==> config.mk <==
export PLATFORM = asap7
export DESIGN_NAME = select_arbiter
export DESIGN_NICKNAME = d
export VERILOG_FILES = /design/src/rtl/select_arbiter.sv
export SDC_FILE = /design/constraint.sdc
export NUM_CORES = 1
export LEC_CHECK = 0
export ABC_CLOCK_PERIOD_IN_PS = 180
export BUFFER_PORTS_ARGS = -buffer_cell BUFx4_ASAP7_75t_R
export CORE_MARGIN = 1
export CORE_UTILIZATION = 50
export CORNER = BC
export DETAILED_ROUTE_END_ITERATION = 10
export PLACE_DENSITY_LB_ADDON = 0.08
export SETUP_SLACK_MARGIN = 10.0
export SLEW_MARGIN = 20
export SYNTH_ARGS = -nofsm -noshare
export SYNTH_HDL_FRONTEND = slang
export SYNTH_SLANG_ARGS = --single-unit
==> constraint.sdc <==
# times in ps, capacitances in fF
create_clock -name clk -period 180 [get_ports clk]
set_input_delay 18 -clock clk [delete_from_list [all_inputs] [get_ports clk]]
set_output_delay 18 -clock clk [all_outputs]
set_load 1 [all_outputs]
==> src/rtl/select_arbiter.sv <==
// rtl/select_arbiter.sv - round-robin arbiter sequencing a shared select-driven datapath
//
// Grants one of NUM_REQ requesters at a time and drives the shared mux select.
// Every change of owner passes through a one-cycle RELEASE gap so the mux select
// never moves underneath an active grant.
//
// Optional feature macro: SELECT_ARB_TIMEOUT_EN
//   defined   - an owner holding its request for MAX_HOLD grant cycles is revoked
//               and timeout_pulse fires for one cycle
//   undefined - grant held until the owner drops req; timeout_pulse tied to 0
//
// Ports:
//   clk           in   system clock, rising edge
//   rst           in   asynchronous reset, active-high
//   req           in   [NUM_REQ-1:0] request levels, bit i = requester i
//   grant         out  [NUM_REQ-1:0] one-hot grant, registered
//   sel           out  [SEL_W-1:0] current or last owner index, registered
//   valid         out  high while any grant is active, registered
//   timeout_pulse out  one-cycle pulse on forced revoke, registered

module select_arbiter #(
    parameter int NUM_REQ  = 4,
    parameter int SEL_W    = $clog2(NUM_REQ),
    parameter int MAX_HOLD = 16
) (
    input  logic               clk,
    input  logic               rst,
    input  logic [NUM_REQ-1:0] req,
    output logic [NUM_REQ-1:0] grant,
    output logic [SEL_W-1:0]   sel,
    output logic               valid,
    output logic               timeout_pulse
);

    localparam logic [1:0] IDLE    = 2'd0;
    localparam logic [1:0] GRANT   = 2'd1;
    localparam logic [1:0] RELEASE = 2'd2;

    if (NUM_REQ < 2 || NUM_REQ > 16 || MAX_HOLD < 2 || MAX_HOLD > 255) begin : g_param_check
        $error("select_arbiter: parameter out of range");
    end

    logic [1:0]         state;
    logic [SEL_W-1:0]   ptr;
    logic [SEL_W-1:0]   win;
    logic               win_found;
    logic [SEL_W-1:0]   ptr_next;
    logic [NUM_REQ-1:0] win_onehot;
    logic               owner_req;
    int                 idx;

    // Rotating priority search starting at ptr. Walking the offsets from the
    // far end back to zero lets the closest requester overwrite the others.
    always_comb begin
        win       = '0;
        win_found = 1'b0;
        idx       = 0;
        for (int k = NUM_REQ - 1; k >= 0; k--) begin
            idx = int'(ptr) + k;
            if (idx >= NUM_REQ) begin
                idx = idx - NUM_REQ;
            end
            if (req[idx[SEL_W-1:0]]) begin
                win       = idx[SEL_W-1:0];
                win_found = 1'b1;
            end
        end
    end

    assign ptr_next   = (win == SEL_W'(NUM_REQ - 1)) ? '0 : win + 1'b1;
    assign win_onehot = {{(NUM_REQ-1){1'b0}}, 1'b1} << win;
    assign owner_req  = req[sel];

`ifdef SELECT_ARB_TIMEOUT_EN
    logic [7:0] hold_cnt;

    always_ff @(posedge clk or posedge rst) begin
        if (rst) begin
            state         <= IDLE;
            ptr           <= '0;
            grant         <= '0;
            sel           <= '0;
            valid         <= 1'b0;
            timeout_pulse <= 1'b0;
            hold_cnt      <= 8'd0;
        end else begin
            timeout_pulse <= 1'b0;
            case (state)
                IDLE: begin
                    if (win_found) begin
                        grant    <= win_onehot;
                        sel      <= win;
                        valid    <= 1'b1;
                        ptr      <= ptr_next;
                        hold_cnt <= 8'd1;
                        state    <= GRANT;
                    end
                end
                GRANT: begin
                    // A voluntary drop on the limit cycle wins over the timeout.
                    if (!owner_req) begin
                        grant <= '0;
                        valid <= 1'b0;
                        state <= RELEASE;
                    end else if (hold_cnt == 8'(MAX_HOLD)) begin
                        grant         <= '0;
                        valid         <= 1'b0;
                        timeout_pulse <= 1'b1;
                        state         <= RELEASE;
                    end else begin
                        hold_cnt <= hold_cnt + 8'd1;
                    end
                end
                RELEASE: state <= IDLE;
                default: state <= IDLE;
            endcase
        end
    end
`else
    assign timeout_pulse = 1'b0;

    always_ff @(posedge clk or posedge rst) begin
        if (rst) begin
            state <= IDLE;
            ptr   <= '0;
            grant <= '0;
            sel   <= '0;
            valid <= 1'b0;
        end else begin
            case (state)
                IDLE: begin
                    if (win_found) begin
                        grant <= win_onehot;
                        sel   <= win;
                        valid <= 1'b1;
                        ptr   <= ptr_next;
                        state <= GRANT;
                    end
                end
                GRANT: begin
                    if (!owner_req) begin
                        grant <= '0;
                        valid <= 1'b0;
                        state <= RELEASE;
                    end
                end
                RELEASE: state <= IDLE;
                default: state <= IDLE;
            endcase
        end
    end
`endif

endmodule

# [Word-level counts from Yosys, hierarchy flattened]
# Index checks and enable logic that the tools add are counted.
[totals] rom_bits=0 wordCells=64 inputBits=6 reg_bits=11 output_inout_bits=8 ram_bits=0 n_memories=0 latch_bits=0
[classes] shifts=1 n_div=0 add_sub_neg=8 order_cmp=9 bitwise=0 n_mux=32 mul=0 n_eq_ne=4 n_reduce_logical=5
[ops] operator="2-bit 2-to-1 mux" n=11
[ops] operator="2-bit by 3-bit < comparator with 1-bit output, second input constant" n=5
[ops] operator="1-bit 2-to-1 mux" n=11
[ops] operator="1-bit binary-select mux with 2-bit select" n=5
[ops] operator="3-bit >= comparator, second input constant" n=3
[ops] operator="4-bit 2-to-1 mux" n=2
[ops] operator="4-bit one-hot mux with 2 select lines" n=1
[ops] operator="2-bit by 1-bit subtractor with 2-bit output, second input constant" n=4
[ops] operator="2-bit by 2-bit adder with 3-bit output, second input constant" n=2
[ops] operator="2-bit inequality test, second input constant" n=2
[ops] operator="2-bit one-hot mux with 2 select lines" n=1
[ops] operator="2-bit AND reduction" n=2
[ops] operator="1-bit by 2-bit left shift with 4-bit output, first input constant" n=1
[ops] operator="2-bit by 1-bit adder with 3-bit output, second input constant" n=1
[ops] operator="2-bit by 3-bit >= comparator with 1-bit output, second input constant" n=1
[ops] operator="3-bit AND reduction" n=1
[ops] operator="2-bit by 1-bit adder with 2-bit output, second input constant" n=1
[ops] operator="2-bit by 1-bit equality test with 1-bit output, second input constant" n=1
[ops] operator="2-bit equality test, second input constant" n=1
[ops] operator="2-bit zero test" n=1
[ops] operator="1-bit one-hot mux with 2 select lines" n=1
[ops] operator="2-bit nonzero test" n=1

# [Depth between registers and ports, before layout]
# Gate-level depths: netlist (run 1).
[logic_depth] ltp_word=12 depth_mapped=6 depth_no_buf=5

# [Least setup slack after synthesis (run 1)]
# OpenSTA, ideal clock, no wires.
[synth_path] path_kind="register -> register" startpoint="reg ptr[1]" endpoint="reg grant[0]" path_slack_ps=27.2 stages_incl_launch_ff=7 arrival_time_ps=137.9 period_less_slack_ps=152.8 cell_sequence="DFFASRHQNx1 BUFx2 NAND2x1 AO21x1 OA211x2 INVx1 AO32x1"
[synth_between] elab_chain_cells=12 elab_cells_between_ends=36
[synth_rtl] item="from (decl)" line_no="44" text="logic [SEL_W-1:0] ptr;"
[synth_rtl] item="from (signal assigned)" line_no="136" text="ptr <= ptr_next;"
[synth_rtl] item="2-bit by 2-bit adder with 3-bit output" line_no="59" text="idx = int'(ptr) + k;"
[synth_rtl] item="3-bit >= comparator / 2-bit by 1-bit subtractor with 2-bit output (equally long branches)" line_no="60, 61"
[synth_rtl] item="2-bit 2-to-1 mux" line_no="60" text="if (idx >= NUM_REQ) begin"
[synth_rtl] item="1-bit binary-select mux with 2-bit select" line_no="63" text="if (req[idx[SEL_W-1:0]]) begin"
[synth_rtl] item="1-bit 2-to-1 mux (implied by the code)" line_no="63"
[synth_rtl] item="2-bit 2-to-1 mux (4 in series)" line_no="63"
[synth_rtl] item="1-bit by 2-bit left shift with 4-bit output" line_no="71" text="assign win_onehot = {{(NUM_REQ-1){1'b0}}, 1'b1} << win;"
[synth_rtl] item="4-bit 2-to-1 mux" line_no="132" text="if (win_found) begin"
[synth_rtl] item="4-bit one-hot mux with 2 select lines" line_no="130" text="case (state)"
[synth_rtl] item="to (signal assigned)" line_no="133" text="grant <= win_onehot;"
[synth_rtl] item="to (decl)" line_no="29" text="output logic [NUM_REQ-1:0] grant,"
# Several ways; a longest one is shown, not always the timed one. The select of a mux whose other input is x is not followed.
# A chain may end at the register's enable or synchronous reset.

# [Final worst setup path (run 1)]
[layout_path] startpoint="reg sel[1]" endpoint="reg grant[0]"
[layout_between] elab_chain_cells=4
[layout_rtl] item="from (decl)" line_no="30" text="output logic [SEL_W-1:0] sel,"
[layout_rtl] item="from (signal assigned)" line_no="134" text="sel <= win;"
[layout_rtl] item="1-bit binary-select mux with 2-bit select" line_no="72" text="assign owner_req = req[sel];"
[layout_rtl] item="1-bit 2-to-1 mux (implied by the code)" line_no="72"
[layout_rtl] item="2-bit inequality test (no line)"
[layout_rtl] item="3-bit AND reduction (no line)"
# Every way passes these cells. The select of a mux whose other input is x is not followed.

==> results of run 1 <==
critical path, stage by stage, from the launching register on:
cell and delay (ps):
DFFASRHQNx1 54, NAND2x1 15, OA211x2 23, NOR2x1 9, OR3x1 31, AO32x1 28
area by class of cell:
class                           count  share of cell area
Clock buffer                        4             0.02469
Timing Repair Buffer               14              0.1185
Inverter                           16             0.05926
Sequential cell                    11              0.3531
Tap cell                           30             0.07407
Tie cell                           12             0.04444
Multi-Input combinational cell     36              0.3259
path summary, 6_finish.rpt:
path	end	slack, ps	depth (start not counted)
max	grant[0]$_DFFE_PP0P_	15	5
min	grant[3]$_DFFE_PP0P_	6	2
min in group clk	state[0]$_DFFE_PP0P_	37	4
max reg2reg	grant[0]$_DFFE_PP0P_	15	5
max in group asynchronous	state[0]$_DFFE_PP0P_	161	2
min reg2reg	ptr[0]$_DFFE_PP0P_	48	1
layer usage:
metal | track usage | wire length [microns]
M2 | 0.1298 | 62
M3 | 0.1000 | 70
M4 | 0.03013 | 21
M5 | 0.02494 | 5
M6 | 0 | 0
M7 | 0 | 0
stage by stage:
step,util,worst slack (ps)
final,0.7013,14.80
after global routing,0.7013,10.95
after CTS,0.6909,13.50
after detailed placement,0.6736,16.60
after global placement,0.6736,16.56
after floorplan,-,27.15
flip-flops by register name, summed over array words and instances (netlist names):
name	cells
sel	2
state	2
valid	1
grant	4
ptr	2
cell usage after synthesis:
master	number	area [sq um]
INVx1	16	0.6998
DFFASRHQNx1	11	4.170
AO21x1	6	0.5249
NAND2x1	6	0.5249
OA211x2	5	0.5832
AO32x1	4	0.4666
OR3x1	3	0.2624
AOI21x1	2	0.2333
BUFx2	2	0.1458
OA21x2	2	0.2041
AND2x2	1	0.08748
AND2x4	1	0.1458
AND3x2	1	0.1021
AOI221x1	1	0.2041
NAND3x1	1	0.1604
NOR2x1	1	0.08748
NOR2x2	1	0.1458
OR4x2	1	0.1166
TIEHIx1	1	0.04374
TIELOx1	1	0.04374
kinds of logic after synthesis:
logic type,Yosys count,synth area share
simple gates,16,0.1824
compound gates,20,0.2476
other cells,2,0.009772
buf+inv,18,0.09446
flops,11,0.4658
power by group through the flow:
stage               Sequential (W)   Clock, W  Combinational (W)
floorplan                 0.000173          0           0.000200
global placement          0.000185          0           0.000246
detailed placement        0.000185          0           0.000247
CTS                       0.000183  0.0000607           0.000249
global route              0.000185  0.0000636           0.000274
finish                    0.000182  0.0000605           0.000263
repair_timing:
| action | CTS | global route |
|---|---|---|
| hold endpoints to repair | 0 | 0 |
| setup buffers | 0 | 2 |
| hold buffers | 0 | 0 |
| endpoints found under the setup margin | 0 | 1 |
| resized for setup | 0 | 0 |
==> impl_metrics.ini, run 1 <==
[critical_path]
worstSetupStartpoint = sel[1]$_DFFE_PP0P_
reg2reg_from = sel[1]$_DFFE_PP0P_
arrival_ps = 191
cp-start-kind = flop
cp-end-kind = flop
crit_fanout = 6
path_class = reg -> reg
cp.required_ps = 206

[cts]
numCtsBuffers = 3
clk_path_buf_depth = 2
clk_latency_ps = 30
cts_root_buf = BUFx2
clock-sinks = 11
clk_pin_slew_worst_paths_ps = 16
cts_tree = built
cts_max_level = 1

[power]
intPower_w = 0.0003130
power_density_mw_per_mm2 = 42780
total_power_w = 0.0005052
p_clk_frac = 0.120
pwr-share-seq = 0.360
power.leakage_nw = 5.367
switching_share = 0.3805
p_comb_frac = 0.521
vdd_drop_max_mv = 9.024
switchingPower_w = 0.0001923

[layout]
fillCellCount = 97
layout_commonest_cell = INVx1
fin_nets = 100
syn2layout_area_growth_pct = 31.92
layout_common_cells = 16 x INVx1, 12 x BUFx4, 11 x DFFASRHQNx1, 11 x TIEHIx1
finalNonFillerCells = 123
seq_area_sq_um = 4.170
drive_above_1_share = 0.3226
fin_area_sq_um = 11.81
multi_input_area_sq_um = 3.849
antenna_cells = 0

[placement]
gp_congestion = 0.4782
placed_cells = 117
placed_cell_area_sq_um = 11.34
port_buffers = 12
dp_hpwl_microns = 117.4

[sta]
clock_skew_ps = 1.995
drv_slew = 0
maxSlewHeadroom = 0.7904
finalHoldViolCount = 0
rsz0062_at_grt = false
setup-tns-final_ps = 0
hold_ws_ps = 6.269
setup_violations = 0
fin_crit_sh = 0.9178
max_freq_ghz = 6.053
fin_crit_ps = 165.2
worst_slew_pin_slew_ps = 67.08

[global_route]
grt_start_max_net_pins = 12
grt_pass1_wl_microns = 268
grt-ovfl-total = 0
first_global_vias = 620
track_usage = 0.05738

[synth]
syn_inst = 67
synth_warnings = 1
netlist_area_sq_um = 8.952
ys_seq_elements = 11
yosysUniqueCellTypes = 20
ys_seq_area_frac = 0.4658
syn_area_per_cell_sq_um = 0.1336

[routing]
drcViolationCount = 0
wl_per_cell_microns = 1.293
dr.pass1.iters = 2
antenna_left = 0
drt-initial-drc-count = 24
detailroute.via_count = 699
avgViaCountPerCell = 5.683
wirelength_microns = 159

[floorplan]
start_util = 0.5316
ioPinCount = 14
die_y_microns = 6.231
core_sq_um = 16.84
rows = 15
die_area_sq_um = 38.83
die_x_microns = 6.231

[job]
cap_violations = 0

[outcome]
status = finished, final reports clean

[worst_hold_path]
min_path_type = in -> async
(Power assumes the default switching activity.)
==> run 2, diff against run 1 <==
--- a/config.mk
+++ b/config.mk
@@ -11,7 +11,7 @@
 export CORE_UTILIZATION = 50
 export CORNER = BC
 export DETAILED_ROUTE_END_ITERATION = 10
-export PLACE_DENSITY_LB_ADDON = 0.08
+export PLACE_DENSITY = 0.73
 export SETUP_SLACK_MARGIN = 10.0
 export SLEW_MARGIN = 20
 export SYNTH_ARGS = -nofsm -noshare
==> impl_metrics.ini, run 2 (synthesized netlist as in run 1, its figures left out) <==
[outcome]
status = finished, final reports clean

[cts]
clk_pin_slew_worst_paths_ps = 15
clk_latency_ps = 29
cts_tree = built
cts_resized = 0
clk_path_buf_depth = 2
cts_max_level = 1
numCtsBuffers = 3
clock-sinks = 11
cts_hold_buffers = 0
cts_root_buf = BUFx2
post-cts-setup-buffers = 0

[routing]
detailroute.via_count = 651
wirelength_microns = 156
drcViolationCount = 0
dr.pass1.iters = 2
drt-initial-drc-count = 24
wl_per_cell_microns = 1.289
antenna_left = 0
avgViaCountPerCell = 5.380

[global_route]
grt_start_max_net_pins = 12
track_usage = 0.05497
first_global_vias = 623
grt_pass1_wl_microns = 255
grt-ovfl-total = 0

[critical_path]
rrSetupSlack_ps = 13
reg2reg_depth = 5
cp-start-kind = flop
regToRegEndpoint = grant[1]$_DFFE_PP0P_
arrival_ps = 191
cp.required_ps = 204
crit_fanout = 6
cp-end-kind = flop
path_class = reg -> reg
reg2reg_from = sel[1]$_DFFE_PP0P_

[power]
intPower_w = 0.0003032
pwr-share-seq = 0.373
power_density_mw_per_mm2 = 42180
vdd_drop_max_mv = 8.816
p_comb_frac = 0.507
p_clk_frac = 0.120
switching_share = 0.3822
power.leakage_nw = 5.241
switchingPower_w = 0.0001875

[floorplan]
start_util = 0.5316
die_area_sq_um = 38.83
ioPinCount = 14
core_sq_um = 16.84
die_x_microns = 6.231
rows = 15
die_y_microns = 6.231

[layout]
fin_nets = 98
layout_commonest_cell = INVx1
drive_above_1_share = 0.3077
largest_reg_flops = 4
layout_common_cells = 16 x INVx1, 12 x BUFx4, 11 x DFFASRHQNx1, 11 x TIEHIx1
syn2layout_area_growth_pct = 29.97
regMostFlops = grant
antenna_cells = 0
fillCellCount = 102

[placement]
gp_congestion = 0.4835
port_buffers = 12
post-place-ws_ps = 14.48
dp_hpwl_microns = 126.7

[sta]
worst_slew_pin_slew_ps = 66.25
fin_crit_ps = 167.1
drv_slew = 0
maxSlewHeadroom = 0.7930
setup_violations = 0
rsz0062_at_grt = false
fin_ws_ps = 12.92
setup-tns-final_ps = 0
clock_skew_ps = 2.154
finalHoldViolCount = 0
fin_crit_sh = 0.9282
max_freq_ghz = 5.985

[worst_hold_path]
min_path_type = in -> async

[job]
cap_violations = 0
-- run 2: area by class of cell --
| cell class | instances | area [sq um] | area share |
|---|---|---|---|
| sequential | 11 | 4.170 | 0.3584 |
| multi-input combinational | 36 | 3.849 | 0.3308 |
| timing repair buffer | 12 | 1.225 | 0.1053 |
| tap | 30 | 0.8748 | 0.07519 |
| inverter | 16 | 0.6998 | 0.06015 |
| tie | 12 | 0.5249 | 0.04511 |
| clock buffer | 4 | 0.2916 | 0.02506 |
-- run 2: worst max-delay path by stage --
stage	startpoint	end	slack (ps)	cells past startpoint
2_1_floorplan	ptr[1]$_DFFE_PP0P_	grant[0]$_DFFE_PP0P_	27	6
3_3_place_gp	req[2]	ptr[1]$_DFFE_PP0P_	14	6
3_5_place_dp	req[2]	ptr[1]$_DFFE_PP0P_	14	6
4_1_cts	ptr[1]$_DFFE_PP0P_	grant[0]$_DFFE_PP0P_	15	4
5_1_grt	sel[1]$_DFFE_PP0P_	grant[1]$_DFFE_PP0P_	11	5
6_report	sel[1]$_DFFE_PP0P_	grant[1]$_DFFE_PP0P_	13	5
-- run 2: worst max-delay path: stages (launching register included) --
cell and delay [ps]:
DFFASRHQNx1 55, NAND2x1 15, OA211x2 23, NOR2x1 9, OR3x1 31, AO32x1 28
-- run 2: per-stage QoR --
stage	instance area (sq um)	instances	hold WS [ps]	total power (W)	utilization
6_report	11.63	121	6.226	0.0004907	0.6909
5_1_grt	11.63	121	7.010	0.0005087	0.6909
4_1_cts	11.63	121	6.575	0.0004926	0.6909
3_5_place_dp	11.34	117	38.28	0.0004341	0.6736
3_3_place_gp	11.34	117	38.24	0.0004315	0.6736
2_1_floorplan	9.390	77	17.58	0.0003724	-
-- run 2: layer usage --
metal | GRT usage | up-vias | wire, microns
M1 | - | 258 | -
M2 | 0.1195 | 339 | 59
M3 | 0.1035 | 46 | 72
M4 | 0.02317 | 8 | 19
M5 | 0.02494 | 0 | 5
M6 | 0 | 0 | 0
M7 | 0 | - | 0
-- run 2: power groups by stage --
| stage | registers [W] | clock network, W | logic (W) |
|---|---|---|---|
| 3_3_place_gp | 0.000184 | 0 | 0.000247 |
| 6_report | 0.000183 | 0.0000587 | 0.000249 |
| 5_1_grt | 0.000186 | 0.0000627 | 0.000260 |
| 4_1_cts | 0.000183 | 0.0000594 | 0.000250 |
| 2_1_floorplan | 0.000173 | 0 | 0.000200 |
| 3_5_place_dp | 0.000186 | 0 | 0.000248 |
==> run 3, diff against run 2 <==
--- a/config.mk
+++ b/config.mk
@@ -5,10 +5,10 @@
 export SDC_FILE = /design/constraint.sdc
 export NUM_CORES = 1
 export LEC_CHECK = 0
-export ABC_CLOCK_PERIOD_IN_PS = 180
+export ABC_CLOCK_PERIOD_IN_PS = 140
 export BUFFER_PORTS_ARGS = -buffer_cell BUFx4_ASAP7_75t_R
 export CORE_MARGIN = 1
-export CORE_UTILIZATION = 50
+export CORE_UTILIZATION = 48
 export CORNER = BC
 export DETAILED_ROUTE_END_ITERATION = 10
 export PLACE_DENSITY = 0.73
==> constraint.sdc (replaced) <==
# times in ps, capacitances in fF
create_clock -name clk -period 140 [get_ports clk]
set_input_delay 14 -clock clk [delete_from_list [all_inputs] [get_ports clk]]
set_output_delay 14 -clock clk [all_outputs]
set_load 1 [all_outputs]
==> impl_metrics.ini, run 3 (synthesized netlist as in run 1, its figures left out) <==
[outcome]
status = finished with violations
violations = setup timing

[global_route]
grt-ovfl-total = 0
grt_start_max_net_pins = 12
first_global_vias = 716
grt_pass1_wl_microns = 304
track_usage = 0.05948

[power]
power_density_mw_per_mm2 = 58780
switching_share = 0.3515
intPower_w = 0.0005030
vdd_drop_max_mv = 15.88
switchingPower_w = 0.0002727
pwr-share-seq = 0.298
p_clk_frac = 0.153
p_comb_frac = 0.549
power.leakage_nw = 6.652

[placement]
placed_cell_area_sq_um = 12.44
placed_cells = 128
dp_hpwl_microns = 147.2
port_buffers = 12
gp_congestion = 0.4723

[sta]
maxSlewHeadroom = 0.7951
worst_slew_pin_slew_ps = 65.56
setup-tns-final_ps = -161.3
setup_violations = 9
fin_crit_ps = 162.1
drv_slew = 0
finalHoldViolCount = 0
rsz0062_at_grt = true
clock_skew_ps = 2.128
max_freq_ghz = 6.167
fin_ws_ps = -22.15
fin_crit_sh = 1.158

[floorplan]
core_sq_um = 17.28
die_x_microns = 6.318
start_util = 0.5181
die_y_microns = 6.318
rows = 15
die_area_sq_um = 39.92
ioPinCount = 14

[routing]
antenna_left = 0
avgViaCountPerCell = 5.541
drcViolationCount = 0
dr.pass1.iters = 2
wl_per_cell_microns = 1.348
drt-initial-drc-count = 15
wirelength_microns = 182
detailroute.via_count = 748

[layout]
utilization = 0.7637
regMostFlops = grant
fin_area_sq_um = 13.19
finalNonFillerCells = 135
largest_reg_flops = 4
fillCellCount = 88
drive_above_1_share = 0.4190
fin_nets = 112
antenna_cells = 0
syn2layout_area_growth_pct = 47.40
layout_common_cells = 15 x INVx1, 13 x BUFx3, 11 x DFFASRHQNx1, 11 x TIEHIx1, 10 x BUFx4
layout_commonest_cell = INVx1

[cts]
cts_max_level = 1
clk_path_buf_depth = 2
clk_pin_slew_worst_paths_ps = 17
clock-sinks = 11
numCtsBuffers = 3
clk_latency_ps = 30
cts_tree = built
cts_hold_buffers = 0
cts_root_buf = BUFx2

[job]
cap_violations = 0

[critical_path]
reg2reg_from = ptr[1]$_DFFE_PP0P_
path_class = reg -> reg
slowest_stage = DFFASRHQNx1
arrival_ps = 178
crit_fanout = 6
critical_path.cell_chain = NAND2x1, AO21x1, OA211x2, INVx2, AO32x1
rrSetupSlack_ps = -22
regToRegEndpoint = grant[0]$_DFFE_PP0P_
max_stage_delay_ps = 58
cp.required_ps = 156
cp-start-kind = flop
cp-end-kind = flop
reg2reg_depth = 5

[worst_hold_path]
min_path_type = in -> async
## run 3: cell count changes in the layout (fill, tap and decap cells not counted)
cell and delta:
AND2x2 -1, BUFx4f +2, BUFx3 +13, BUFx2 -1, BUFx4 -2, OR3x1 -1
INVx1 -1, BUFx12 +1, BUFx6f +1, AND2x4 +1, OR3x2 +1, INVx2 +1
## run 3: power by group through the flow
stage               clock network, W  logic (W)  registers (W)
floorplan                          0   0.000265       0.000223
global placement                   0   0.000390       0.000233
detailed placement                 0   0.000396       0.000234
CTS                         0.000120   0.000415       0.000231
global route                0.000123   0.000444       0.000236
finish                      0.000119   0.000426       0.000231
## run 3: final cells by class
cell class                 count  area (sq um)  share of cell area
inverter                      16        0.7144             0.05414
timing repair buffer          26         2.537              0.1923
sequential                    11         4.170              0.3160
clock buffer                   4        0.4520             0.03425
tie                           12        0.5249             0.03978
multi-input combinational     36         3.922              0.2972
tap                           30        0.8748             0.06630
## run 3: per-layer routing
| metal | routed length (microns) | GRT usage | up-vias |
|---|---|---|---|
| M7 | 0 | 0 | - |
| M6 | 0 | 0 | 0 |
| M5 | 7 | 0.02634 | 0 |
| M4 | 17 | 0.02062 | 13 |
| M3 | 93 | 0.1134 | 49 |
| M2 | 63 | 0.1323 | 400 |
| M1 | - | - | 286 |
## run 3: how the worst max path moves through the flow
stage / startpoint / endpoint / slack (ps)
4_1_cts: ptr[1]$_DFFE_PP0P_ / grant[0]$_DFFE_PP0P_ / -21
6_report: ptr[1]$_DFFE_PP0P_ / grant[0]$_DFFE_PP0P_ / -22
5_1_grt: ptr[1]$_DFFE_PP0P_ / grant[0]$_DFFE_PP0P_ / -26
3_5_place_dp: ptr[1]$_DFFE_PP0P_ / sel[0]$_DFFE_PP0P_ / -19
2_1_floorplan: ptr[1]$_DFFE_PP0P_ / grant[0]$_DFFE_PP0P_ / -8
3_3_place_gp: ptr[1]$_DFFE_PP0P_ / sel[0]$_DFFE_PP0P_ / -18
## run 3: metrics by stage
stage / hold WS (ps) / setup slack [ps] / total power (W)
2_1_floorplan: 13.58 / -7.854 / 0.0004876
3_3_place_gp: 34.60 / -17.60 / 0.0006239
3_5_place_dp: 34.47 / -18.90 / 0.0006307
4_1_cts: 1.386 / -20.80 / 0.0007669
5_1_grt: 1.919 / -25.78 / 0.0008034
6_report: 1.331 / -22.15 / 0.0007756
## run 3: what timing repair did
action,in CTS,in global routing
pin swaps,4,2
endpoints found under the setup margin,12,13
setup buffers,2,1
gates resized for setup,2,1
hold endpoints to repair,0,0
## run 3: critical path: cells and delay by family (launching register included)
family	cells	cell delay (ps)
compound gates	3	69
flops	1	58
buf+inv	1	10
simple gates	1	10
